**config.mk**
```make
export PLATFORM = asap7
export DESIGN_NAME = sdes_req_arbiter_flat
export DESIGN_NICKNAME = d
export VERILOG_FILES = /design/src/rtl/sdes_req_arbiter_pkg.sv /design/src/rtl/sdes_req_arbiter_if.sv /design/src/rtl/sdes.sv /design/src/rtl/sdes_req_arbiter_rr_arbiter.sv /design/src/rtl/sdes_req_arbiter.sv /design/src/flat_wrapper.sv
export SDC_FILE = /design/constraint.sdc
export NUM_CORES = 1
export LEC_CHECK = 0
export BUFFER_PORTS_ARGS = -buffer_cell BUFx2_ASAP7_75t_R
export CORE_MARGIN = 1
export CORE_UTILIZATION = 40
export CORNER = BC
export CTS_CLUSTER_SIZE = 12
export DETAILED_ROUTE_END_ITERATION = 10
export GPL_ROUTABILITY_DRIVEN = 0
export GPL_TIMING_DRIVEN = 0
export HOLD_SLACK_MARGIN = 5.0
export SYNTH_ARGS = -nofsm -noshare
export SYNTH_HDL_FRONTEND = slang
export SYNTH_SLANG_ARGS = --single-unit
```
**constraint.sdc**
```tcl
# times in ps, capacitances in fF
create_clock -name clk -period 627 [get_ports clk]
set_clock_uncertainty 5 [all_clocks]
set_input_delay 125.4 -clock clk [delete_from_list [all_inputs] [get_ports clk]]
set_output_delay 125.4 -clock clk [all_outputs]
set_load 2 [all_outputs]
```
**src/rtl/sdes_req_arbiter_pkg.sv**
```systemverilog
// -----------------------------------------------------------------------------
// sdes_pkg
// Shared widths, the arbiter FSM state type and a saturating counter helper
// for the SDES request arbiter slice.
// -----------------------------------------------------------------------------
package sdes_pkg;

    localparam int NONCE_W = 8;
    localparam int KEY_W   = 10;
    localparam int RN_W    = 8;

    typedef enum logic [1:0] {
        IDLE = 2'd0,
        CALC = 2'd1,
        RESP = 2'd2
    } sdes_arb_state_t;

    // 16-bit increment that sticks at all-ones instead of wrapping.
    function automatic logic [15:0] sat_inc16(input logic [15:0] v);
        if (v == 16'hFFFF) begin
            return v;
        end else begin
            return v + 16'd1;
        end
    endfunction

endpackage

```
**src/rtl/sdes_req_arbiter_if.sv**
```systemverilog
// -----------------------------------------------------------------------------
// sdes_req_arbiter_if
// Request/response bundle between the protocol engines and the arbiter.
//   req_valid  [NUM_REQ]      per-requester request valid
//   req_ready  [NUM_REQ]      per-requester accept (one-hot or zero)
//   req_nonce  [NUM_REQ*8]    packed nonces, lane i = [8i+7:8i]
//   req_key    [NUM_REQ*10]   packed keys,   lane i = [10i+9:10i]
//   rsp_valid / rsp_ready     response handshake
//   rsp_id     [ID_W]         owner of the response
//   rsp_rn     [8]            SDES result
// master = requester/consumer side, slave = arbiter side.
// -----------------------------------------------------------------------------
interface sdes_req_arbiter_if #(
    parameter int NUM_REQ = 4,
    parameter int ID_W    = $clog2(NUM_REQ)
);
    import sdes_pkg::*;

    logic [NUM_REQ-1:0]         req_valid;
    logic [NUM_REQ-1:0]         req_ready;
    logic [NUM_REQ*NONCE_W-1:0] req_nonce;
    logic [NUM_REQ*KEY_W-1:0]   req_key;
    logic                       rsp_valid;
    logic                       rsp_ready;
    logic [ID_W-1:0]            rsp_id;
    logic [RN_W-1:0]            rsp_rn;

    modport master (
        output req_valid, req_nonce, req_key, rsp_ready,
        input  req_ready, rsp_valid, rsp_id, rsp_rn
    );

    modport slave (
        input  req_valid, req_nonce, req_key, rsp_ready,
        output req_ready, rsp_valid, rsp_id, rsp_rn
    );

endinterface

```
**src/rtl/sdes.sv**
```systemverilog
// -----------------------------------------------------------------------------
// sdes
// Combinational simplified-DES encryption core (8-bit block, 10-bit key).
//   nonce [8]   plaintext block
//   key   [10]  cipher key
//   rn    [8]   ciphertext, used as the random number
// Permutation tables are written with table bit 1 = vector MSB.
// -----------------------------------------------------------------------------
module sdes
    import sdes_pkg::*;
(
    input  logic [NONCE_W-1:0] nonce,
    input  logic [KEY_W-1:0]   key,
    output logic [RN_W-1:0]    rn
);

    // S-boxes flattened row-major; entry k sits at bits [2k+1:2k].
    localparam logic [31:0] S0_TBL = 32'hb7d8_1bb1;
    localparam logic [31:0] S1_TBL = 32'hc613_d2e4;

    function automatic logic [1:0] sbox(input logic [31:0] tbl, input logic [3:0] b);
        logic [3:0] idx;
        idx = {b[3], b[0], b[2], b[1]};    // row = outer bits, col = inner bits
        return tbl[{idx, 1'b0} +: 2];
    endfunction

    function automatic logic [7:0] p8(input logic [9:0] x);
        return {x[4], x[7], x[3], x[6], x[2], x[5], x[0], x[1]};
    endfunction

    function automatic logic [4:0] rotl5(input logic [4:0] x, input int n);
        logic [4:0] y;
        y = x;
        for (int i = 0; i < n; i++) begin
            y = {y[3:0], y[4]};
        end
        return y;
    endfunction

    // One Feistel round: left half mixed with F(right, subkey), right passes.
    function automatic logic [7:0] fk(input logic [7:0] x, input logic [7:0] sk);
        logic [7:0] t;
        logic [3:0] s;
        logic [3:0] r;
        r = x[3:0];
        t = {r[0], r[3], r[2], r[1], r[2], r[1], r[0], r[3]} ^ sk;
        s = {sbox(S0_TBL, t[7:4]), sbox(S1_TBL, t[3:0])};
        return {x[7:4] ^ {s[2], s[0], s[1], s[3]}, r};
    endfunction

    logic [9:0] p10_s;
    logic [4:0] l1_s;
    logic [4:0] r1_s;
    logic [7:0] k1_s;
    logic [7:0] k2_s;
    logic [7:0] ip_s;
    logic [7:0] rnd1_s;
    logic [7:0] rnd2_s;

    // Key schedule and two-round encryption.
    always_comb begin
        p10_s  = {key[7], key[5], key[8], key[3], key[6],
                  key[0], key[9], key[1], key[2], key[4]};
        l1_s   = rotl5(p10_s[9:5], 1);
        r1_s   = rotl5(p10_s[4:0], 1);
        k1_s   = p8({l1_s, r1_s});
        k2_s   = p8({rotl5(l1_s, 2), rotl5(r1_s, 2)});
        ip_s   = {nonce[6], nonce[2], nonce[5], nonce[7],
                  nonce[4], nonce[0], nonce[3], nonce[1]};
        rnd1_s = fk(ip_s, k1_s);
        rnd2_s = fk({rnd1_s[3:0], rnd1_s[7:4]}, k2_s);
        rn     = {rnd2_s[4], rnd2_s[7], rnd2_s[5], rnd2_s[3],
                  rnd2_s[1], rnd2_s[6], rnd2_s[0], rnd2_s[2]};
    end

endmodule

```
**src/rtl/sdes_req_arbiter_rr_arbiter.sv**
```systemverilog
// -----------------------------------------------------------------------------
// rr_arbiter
// Combinational round-robin pick: first asserted req at or after ptr,
// wrapping modulo N.
//   req        [N]         request vector
//   ptr        [IDX_W]     highest-priority index
//   gnt_onehot [N]         one-hot grant, zero when no request
//   gnt_idx    [IDX_W]     index of the grant (0 when no request)
// -----------------------------------------------------------------------------
module rr_arbiter #(
    parameter int N     = 4,
    parameter int IDX_W = $clog2(N)
) (
    input  logic [N-1:0]     req,
    input  logic [IDX_W-1:0] ptr,
    output logic [N-1:0]     gnt_onehot,
    output logic [IDX_W-1:0] gnt_idx
);

    logic             found_s;
    logic [IDX_W-1:0] cand_s;

    // Scan N positions starting at ptr; the first hit wins.
    always_comb begin
        gnt_onehot = '0;
        gnt_idx    = '0;
        found_s    = 1'b0;
        cand_s     = '0;
        for (int off = 0; off < N; off++) begin
            cand_s = IDX_W'((int'(ptr) + off) % N);
            if (!found_s && req[cand_s]) begin
                found_s            = 1'b1;
                gnt_onehot[cand_s] = 1'b1;
                gnt_idx            = cand_s;
            end else begin
                found_s = found_s;
            end
        end
    end

endmodule

```
**src/rtl/sdes_req_arbiter.sv**
```systemverilog
// -----------------------------------------------------------------------------
// sdes_req_arbiter
// Shares one combinational SDES core among NUM_REQ requesters. Round-robin
// accept in IDLE, compute in CALC, hold the tagged result in RESP until
// consumed.
//   clk        clock, rising edge
//   rst_n      synchronous active-low reset
//   bus        sdes_req_arbiter_if.slave (request lanes + response channel)
//   grant_cnt  [NUM_REQ*16] saturating per-requester accept counters,
//              present only when SDES_GRANT_CNT_EN is defined
// -----------------------------------------------------------------------------
module sdes_req_arbiter
    import sdes_pkg::*;
#(
    parameter int NUM_REQ = 4,
    parameter int ID_W    = $clog2(NUM_REQ)
) (
    input  logic                  clk,
    input  logic                  rst_n,
    sdes_req_arbiter_if.slave     bus
`ifdef SDES_GRANT_CNT_EN
    ,
    output logic [NUM_REQ*16-1:0] grant_cnt
`endif
);

    sdes_arb_state_t    state_r;
    logic [ID_W-1:0]    rr_ptr_r;
    logic [ID_W-1:0]    id_r;
    logic [NONCE_W-1:0] nonce_r;
    logic [KEY_W-1:0]   key_r;
    logic               rsp_valid_r;
    logic [RN_W-1:0]    rsp_rn_r;

    logic [NUM_REQ-1:0] gnt_onehot_s;
    logic [ID_W-1:0]    gnt_idx_s;
    logic [NONCE_W-1:0] sel_nonce_s;
    logic [KEY_W-1:0]   sel_key_s;
    logic [RN_W-1:0]    rn_s;

    rr_arbiter #(
        .N     (NUM_REQ),
        .IDX_W (ID_W)
    ) u_rr (
        .req        (bus.req_valid),
        .ptr        (rr_ptr_r),
        .gnt_onehot (gnt_onehot_s),
        .gnt_idx    (gnt_idx_s)
    );

    // Only the latched operands feed the core, so lane changes after accept
    // cannot disturb the result in flight.
    sdes u_sdes (
        .nonce (nonce_r),
        .key   (key_r),
        .rn    (rn_s)
    );

    // AND-OR mux of the winning requester's nonce/key lanes.
    always_comb begin
        sel_nonce_s = '0;
        sel_key_s   = '0;
        for (int i = 0; i < NUM_REQ; i++) begin
            if (gnt_onehot_s[i]) begin
                sel_nonce_s = sel_nonce_s | bus.req_nonce[i*NONCE_W +: NONCE_W];
                sel_key_s   = sel_key_s   | bus.req_key[i*KEY_W +: KEY_W];
            end else begin
                sel_nonce_s = sel_nonce_s;
                sel_key_s   = sel_key_s;
            end
        end
    end

    // The accept handshake completes in the same cycle, so ready is the
    // arbiter grant gated by IDLE.
    assign bus.req_ready = (state_r == IDLE) ? gnt_onehot_s : '0;
    assign bus.rsp_valid = rsp_valid_r;
    assign bus.rsp_id    = id_r;
    assign bus.rsp_rn    = rsp_rn_r;

    // Arbiter FSM with operand latches, response registers and counters.
    always_ff @(posedge clk) begin
        if (!rst_n) begin
            state_r     <= IDLE;
            rr_ptr_r    <= '0;
            id_r        <= '0;
            nonce_r     <= '0;
            key_r       <= '0;
            rsp_valid_r <= 1'b0;
            rsp_rn_r    <= '0;
`ifdef SDES_GRANT_CNT_EN
            grant_cnt   <= '0;
`endif
        end else begin
            case (state_r)
                IDLE: begin
                    if (|bus.req_valid) begin
                        nonce_r <= sel_nonce_s;
                        key_r   <= sel_key_s;
                        id_r    <= gnt_idx_s;
                        state_r <= CALC;
`ifdef SDES_GRANT_CNT_EN
                        for (int i = 0; i < NUM_REQ; i++) begin
                            if (gnt_onehot_s[i]) begin
                                grant_cnt[i*16 +: 16] <= sat_inc16(grant_cnt[i*16 +: 16]);
                            end else begin
                                grant_cnt[i*16 +: 16] <= grant_cnt[i*16 +: 16];
                            end
                        end
`endif
                    end else begin
                        state_r <= IDLE;
                    end
                end
                CALC: begin
                    rsp_rn_r    <= rn_s;
                    rsp_valid_r <= 1'b1;
                    state_r     <= RESP;
                end
                RESP: begin
                    if (bus.rsp_ready) begin
                        rsp_valid_r <= 1'b0;
                        // Next search starts just after the requester served.
                        if (id_r == ID_W'(NUM_REQ - 1)) begin
                            rr_ptr_r <= '0;
                        end else begin
                            rr_ptr_r <= id_r + ID_W'(1);
                        end
                        state_r <= IDLE;
                    end else begin
                        state_r <= RESP;
                    end
                end
                default: begin
                    rsp_valid_r <= 1'b0;
                    state_r     <= IDLE;
                end
            endcase
        end
    end

endmodule

```
**src/flat_wrapper.sv**
```systemverilog
// flat-port wrapper written by rule: the top's interface ports become plain ports
module sdes_req_arbiter_flat import sdes_pkg::*;
#(
    parameter int NUM_REQ = 4,
    parameter int ID_W    = $clog2(NUM_REQ)
)
  (clk, rst_n, bus_req_valid, bus_req_nonce, bus_req_key, bus_rsp_ready, bus_req_ready, bus_rsp_valid, bus_rsp_id, bus_rsp_rn);
  sdes_req_arbiter_if #(.NUM_REQ(NUM_REQ), .ID_W(ID_W)) bus_i ();
  input  logic clk;
  input  logic rst_n;
  input wire logic [$bits(bus_i.req_valid)-1:0] bus_req_valid;
  input wire logic [$bits(bus_i.req_nonce)-1:0] bus_req_nonce;
  input wire logic [$bits(bus_i.req_key)-1:0] bus_req_key;
  input wire logic [$bits(bus_i.rsp_ready)-1:0] bus_rsp_ready;
  output wire logic [$bits(bus_i.req_ready)-1:0] bus_req_ready;
  output wire logic [$bits(bus_i.rsp_valid)-1:0] bus_rsp_valid;
  output wire logic [$bits(bus_i.rsp_id)-1:0] bus_rsp_id;
  output wire logic [$bits(bus_i.rsp_rn)-1:0] bus_rsp_rn;
  assign bus_i.req_valid = bus_req_valid;
  assign bus_i.req_nonce = bus_req_nonce;
  assign bus_i.req_key = bus_req_key;
  assign bus_i.rsp_ready = bus_rsp_ready;
  assign bus_req_ready = bus_i.req_ready;
  assign bus_rsp_valid = bus_i.rsp_valid;
  assign bus_rsp_id = bus_i.rsp_id;
  assign bus_rsp_rn = bus_i.rsp_rn;
  sdes_req_arbiter #(.NUM_REQ(NUM_REQ), .ID_W(ID_W)) u_core (.clk(clk), .rst_n(rst_n), .bus(bus_i));
endmodule
```
# ---- Word-level counts from Yosys, hierarchy flattened
# Cells that the tools add are included.
dict set report totals {
  regBits 33
  input_bits 79
  output_inout_bits 15
  elab_cells 98
}
dict set report classes {
  bitwise_logic 14
  add_sub_neg 4
  n_shift 4
  mux 42
  eq_ne 4
  reduce_logical 15
  n_lt_le_gt_ge 8
}
# operator n
set op_table {}
lappend op_table {{variable part select 32 x 6 -> 2 bit, first input constant} 4}
lappend op_table {{2-to-1 mux 10 bit} 4}
lappend op_table {{2-to-1 mux 8 bit} 4}
lappend op_table {{bitwise OR 10 bit} 3}
lappend op_table {{bitwise OR 8 bit} 3}
lappend op_table {{2-to-1 mux 4 bit} 5}
lappend op_table {{XOR 8 bit} 2}
lappend op_table {{2-to-1 mux 1 bit} 13}
lappend op_table {{less-than comparator 2 x 3 -> 1 bit, second input constant} 4}
lappend op_table {{2-to-1 mux 2 bit} 6}
lappend op_table {{bitwise OR 4 bit} 3}
lappend op_table {{binary-select mux 1 bit (select 2 bit)} 4}
lappend op_table {{demux 1 bit (select 2 bit)} 4}
lappend op_table {{greater-or-equal comparator 2 x 1 -> 1 bit, second input constant} 4}
lappend op_table {{XOR 4 bit} 2}
lappend op_table {{logical AND 1 bit} 7}
lappend op_table {{one-hot mux 2 bit (3 select lines)} 1}
lappend op_table {{AND reduction 2 bit} 3}
lappend op_table {{adder 2 x 1 -> 2 bit, second input constant} 2}
lappend op_table {{adder 2 bit, second input constant} 2}
lappend op_table {{equality test 2 bit, second input constant} 2}
lappend op_table {{OR reduction 4 bit} 1}
lappend op_table {{logical NOT 1 bit} 3}
lappend op_table {{one-hot mux 1 bit (3 select lines)} 1}
lappend op_table {{other kinds (4)} 4}

# ---- Logic depth before layout (Yosys ltp)
dict set report depth {
  ltp_word 19
  mapped_depth 10
  mapped_depth_nobuf 8
}

# ---- Modules after synthesis
# From an unflattened synthesis, not the netlist that was laid out.
dict set report hier_totals {
  cells_unflattened 341
  area_unflattened_um2 43.638
}
# mod n_inst seq_area_each_um2 area_per_inst_um2 cells_per_inst
set by_module_without_submodules {}
lappend by_module_without_submodules {sdes_req_arbiter 1 9.623 25.530 193}
lappend by_module_without_submodules {sdes 1 0.000 14.609 116}
lappend by_module_without_submodules {rr_arbiter 1 0.000 3.499 32}

# ---- Least setup slack after synthesis
# OpenSTA, ideal clock, no wires.
dict set report synth_path {
  path_type {input to output}
  start {in bus_req_valid[2]}
  end {out bus_req_ready[0]}
  n_path_buf 2
  t_required_ps 496.6
  arrival_ps 253.9
  slack_ps 242.7
  path_stages 7
  cell_sequence {BUFx2 > OR2x2 > AOI21x1 > AO21x1 > AND2x2 > BUFx2 > AND3x1}
}
dict set report synth_via {
  elab_chain_len 13
  elab_cells_between_ends 25
  classes_between {mux: 16; bitwise: 3; reduce/logical: 6}
}
# element line_no
set synth_lines {}
lappend synth_lines {{start: declaration} flat_wrapper.sv:11} ;# input wire logic [$bits(bus_i.req_valid)-1:0] bus_req_valid;
lappend synth_lines {{binary-select mux 1 bit (select 2 bit)} sdes_req_arbiter_rr_arbiter.sv:31} ;# if (!found_s && req[cand_s]) begin
lappend synth_lines {{2-to-1 mux 1 bit (implied by the code)} sdes_req_arbiter_rr_arbiter.sv:31}
lappend synth_lines {{2-to-1 mux 1 bit} sdes_req_arbiter_rr_arbiter.sv:31}
lappend synth_lines {{logical NOT 1 bit} sdes_req_arbiter_rr_arbiter.sv:31}
lappend synth_lines {{logical AND 1 bit} sdes_req_arbiter_rr_arbiter.sv:31}
lappend synth_lines {{2-to-1 mux 1 bit} sdes_req_arbiter_rr_arbiter.sv:31}
lappend synth_lines {{logical NOT 1 bit} sdes_req_arbiter_rr_arbiter.sv:31}
lappend synth_lines {{logical AND 1 bit} sdes_req_arbiter_rr_arbiter.sv:31}
lappend synth_lines {{2-to-1 mux 1 bit} sdes_req_arbiter_rr_arbiter.sv:31}
lappend synth_lines {{logical NOT 1 bit} sdes_req_arbiter_rr_arbiter.sv:31}
lappend synth_lines {{logical AND 1 bit} sdes_req_arbiter_rr_arbiter.sv:31}
lappend synth_lines {{2-to-1 mux 4 bit (*)} sdes_req_arbiter_rr_arbiter.sv:31}
lappend synth_lines {{2-to-1 mux 4 bit (*)} sdes_req_arbiter.sv:76} ;# assign bus.req_ready = (state_r == IDLE) ? gnt_onehot_s : '0;
lappend synth_lines {{end: declaration} flat_wrapper.sv:15} ;# output wire logic [$bits(bus_i.req_ready)-1:0] bus_req_ready;
# Mark *: on every way between the ends. The rest lies on a longest branch, timed or not. The select of a mux whose other input is x is not followed.

# ---- Final worst setup path
dict set report layout_path {
  start {in bus_req_valid[2]}
  end {out bus_req_ready[3]}
}
# Same word-level chain as after synthesis.

==> impl_metrics.json <==
{
  "tns_ps": 0,
  "grt.overflow.total": 0,
  "num_rows": 38,
  "synthSimpleGateAreaFrac_pct": 19.4,
  "path_buf_inv": 3,
  "critPathMostFrequentCell": "BUFx2",
  "pre_cts_ws_ps": 220,
  "dieArea_um2": 155,
  "ir_worst_vdd_uv": 2910,
  "yosysWarnings": 1,
  "synth_compound_area_share_pct": 36.6,
  "final.setup.worst_slack_ps": 219,
  "die_height_um": 12.5,
  "synth_xor_xnor_area_share_pct": 13.4,
  "initial_core_util_pct": 40.9,
  "synthTopCellsByCount": "38 x AO221x1, 37 x INVx1, 35 x OA211x2",
  "rsz0062_at_grt": "false",
  "grt.total_usage_pct": 8.30,
  "required_ps": 497,
  "io-pin-count": 94,
  "status": "finished clean",
  "seq_area_um2": 9.62,
  "cts_tree": "built",
  "fillers": 599,
  "final_cell_area_um2": 53.2,
  "clockBufferDepth": 2,
  "drv_cap": 0,
  "clk_pin_slew_ps": 23,
  "fin_util_pct": 49.7,
  "synthTopCellsByArea": "DFFHQNx1 22%, AO221x1 13%, OA211x2 9.3%, XNOR2x2 6.6%, XOR2x2 4.0%",
  "syn_inst": 344,
  "critPathCaptureType": "primary output",
  "io_buffers": 91,
  "postPlaceCellArea_um2": 52.6,
  "critPathArrivalTime_ps": 277,
  "grt_pass1_wl_um": 1660,
  "finalSetupViolations": 0,
  "p_per_area_nw_per_um2": 8480,
  "timing.critical_path.slowest_cell_delay_ps": 39,
  "startpoint_type": "input pin",
  "synth.most_common_cell": "AO221x1",
  "ys_seq_elements": 33,
  "fin_cells": 518,
  "synth_comb_area_leader": "compound AO/OA/AOI/OAI gates",
  "path_max_fanout": 10,
  "multiInputGateArea_um2": 30.4,
  "routed_wl_um": 1030,
  "synth_adder_area_share_pct": 0,
  "post_drt_via_cell_ratio": 7.09,
  "cts_max_level": 2,
  "cts_num_sinks": 33,
  "critical_path_class": "in2out",
  "worst_pin_slew_ps": 77.8,
  "vias": 3673,
  "ys_types": 39,
  "clock-root-buffer": "BUFx2",
  "slew_violations": 0,
  "drt_iter0_drc": 95,
  "hold_path.class": "reg2reg",
  "core_area_um2": 107,
  "crit_family": "buffers and inverters",
  "p_total_uw": 451,
  "max_slew_margin_pct": 75.7,
  "synth_top_cell_area_share_pct": 22.0,
  "fin_nets": 521,
  "fmax_mhz": 2450,
  "cts_made_buffers": 5,
  "ant_nets": 0,
  "ys_seq_area_share_pct": 22.0,
  "wl_per_cell_um": 1.98,
  "cp_cell_sequence": "BUFx2 > OR2x2 > AOI221x1 > BUFx2 > AND3x1 > BUFx2",
  "synth_nets": 423,
  "grt_max_degree": 11,
  "finalHoldViolations": 0,
  "timing.hold.ws_ps": 47.0,
  "firstDrtPassIters": 4,
  "finalCriticalPeriod_ps": 408,
  "postCtsHoldBufs": 0,
  "die_w_um": 12.5,
  "ys_async_sr_fraction_pct": 0,
  "cp_slowest_cell": "AOI221x1",
  "grt_pass1_vias": 3500,
  "syn_avg_cell_area_um2": 0.127,
  "area_growth_pct": 21.5,
  "p_leak_nw": 31.9,
  "fin_crit_sh_pct": 65.0,
  "dp.cells": 511,
  "netlist_area_um2": 43.8,
  "drive_above_1_share_pct": 50.7,
  "drc_errors": 0,
  "place.detailed.hpwl_um": 857,
  "yosysTopAreaCell": "DFFHQNx1",
  "antenna_cells": 0,
  "synth_flop_cell": "DFFHQNx1",
  "cts_setup_buffers": 0,
  "insertion_delay_ps": 38,
  "cts_resized": 0
}
-- area by class of cell --
type,count,share of cell area (%)
Inverter,37,3.04
Timing Repair Buffer,91,12.5
Tap cell,76,4.17
Multi-Input combinational cell,247,57.1
Buffer,27,4.03
Sequential cell,33,18.1
Clock buffer,7,1.04
-- report_power, final --
part	internal, mW	switching, mW
clock network	0.0166	0.0271
logic	0.164	0.137
registers	0.0978	0.00887
-- placed cells by master, fill, tap and decap left out, types with 2 or more instances in the layout --
cell type,synthesis,final
AND2x2,10,10
AND3x1,16,16
AND4x1,6,6
AND5x1,3,3
AO211x2,2,2
AO21x1,18,18
AO221x1,38,38
AO22x1,2,2
AO31x2,2,2
AOI211x1,2,2
AOI21x1,4,4
AOI221x1,2,2
AOI22x1,3,3
BUFx2,21,118
BUFx3,4,4
BUFx4f,1,2
DFFHQNx1,33,33
INVx1,37,37
NAND2x1,15,15
NAND3x1,2,2
NOR2x1,5,5
NOR3x1,3,3
OA211x2,35,35
OA21x2,7,7
OA31x2,4,4
OR2x2,7,7
OR3x1,14,14
OR4x1,4,4
OR5x1,2,2
XNOR2x1,6,6
XNOR2x2,18,18
XOR2x2,11,11
-- layer usage --
layer	vias up	GRT usage, %	routed length [µm]
M7	-	0	0
M1	1481	-	-
M5	0	2.60	35
M6	0	0	0
M4	36	4.40	125
M3	187	16.0	464
M2	1969	17.7	403
-- logic make-up after synthesis --
group | after synthesis
xor gates and xnor gates | 36
buffers and inverters | 64
and+or+nand+nor | 89
AOI/OAI and AO/OA | 122
DFF | 33
-- state kept, by name, indices dropped and copies added, names as in the netlist --
name	count
u_core.bus.rsp_id	2
u_core.bus.rsp_rn	8
u_core.bus.rsp_valid	1
u_core.key_r	10
u_core.nonce_r	8
u_core.rr_ptr_r	2
u_core.state_r	2
-- tightest hold or removal path: stages, from the launching register on --
cell      delay (ps)
DFFHQNx1          37
INVx1              7
OA211x2           21
-- final timing paths --
kind,startpoint,end,slack [ps],cells after the start
max,bus_req_valid[2],bus_req_ready[3],219,6
min,u_core.bus.rsp_valid$_SDFFE_PN0P_,u_core.bus.rsp_valid$_SDFFE_PN0P_,47,2
max reg2reg,u_core.nonce_r[3]$_SDFFE_PN0P_,u_core.bus.rsp_rn[5]$_SDFFE_PN0P_,360,9
min reg2reg,u_core.bus.rsp_valid$_SDFFE_PN0P_,u_core.bus.rsp_valid$_SDFFE_PN0P_,47,2
No activity file was read; power rests on OpenSTA's default activity.
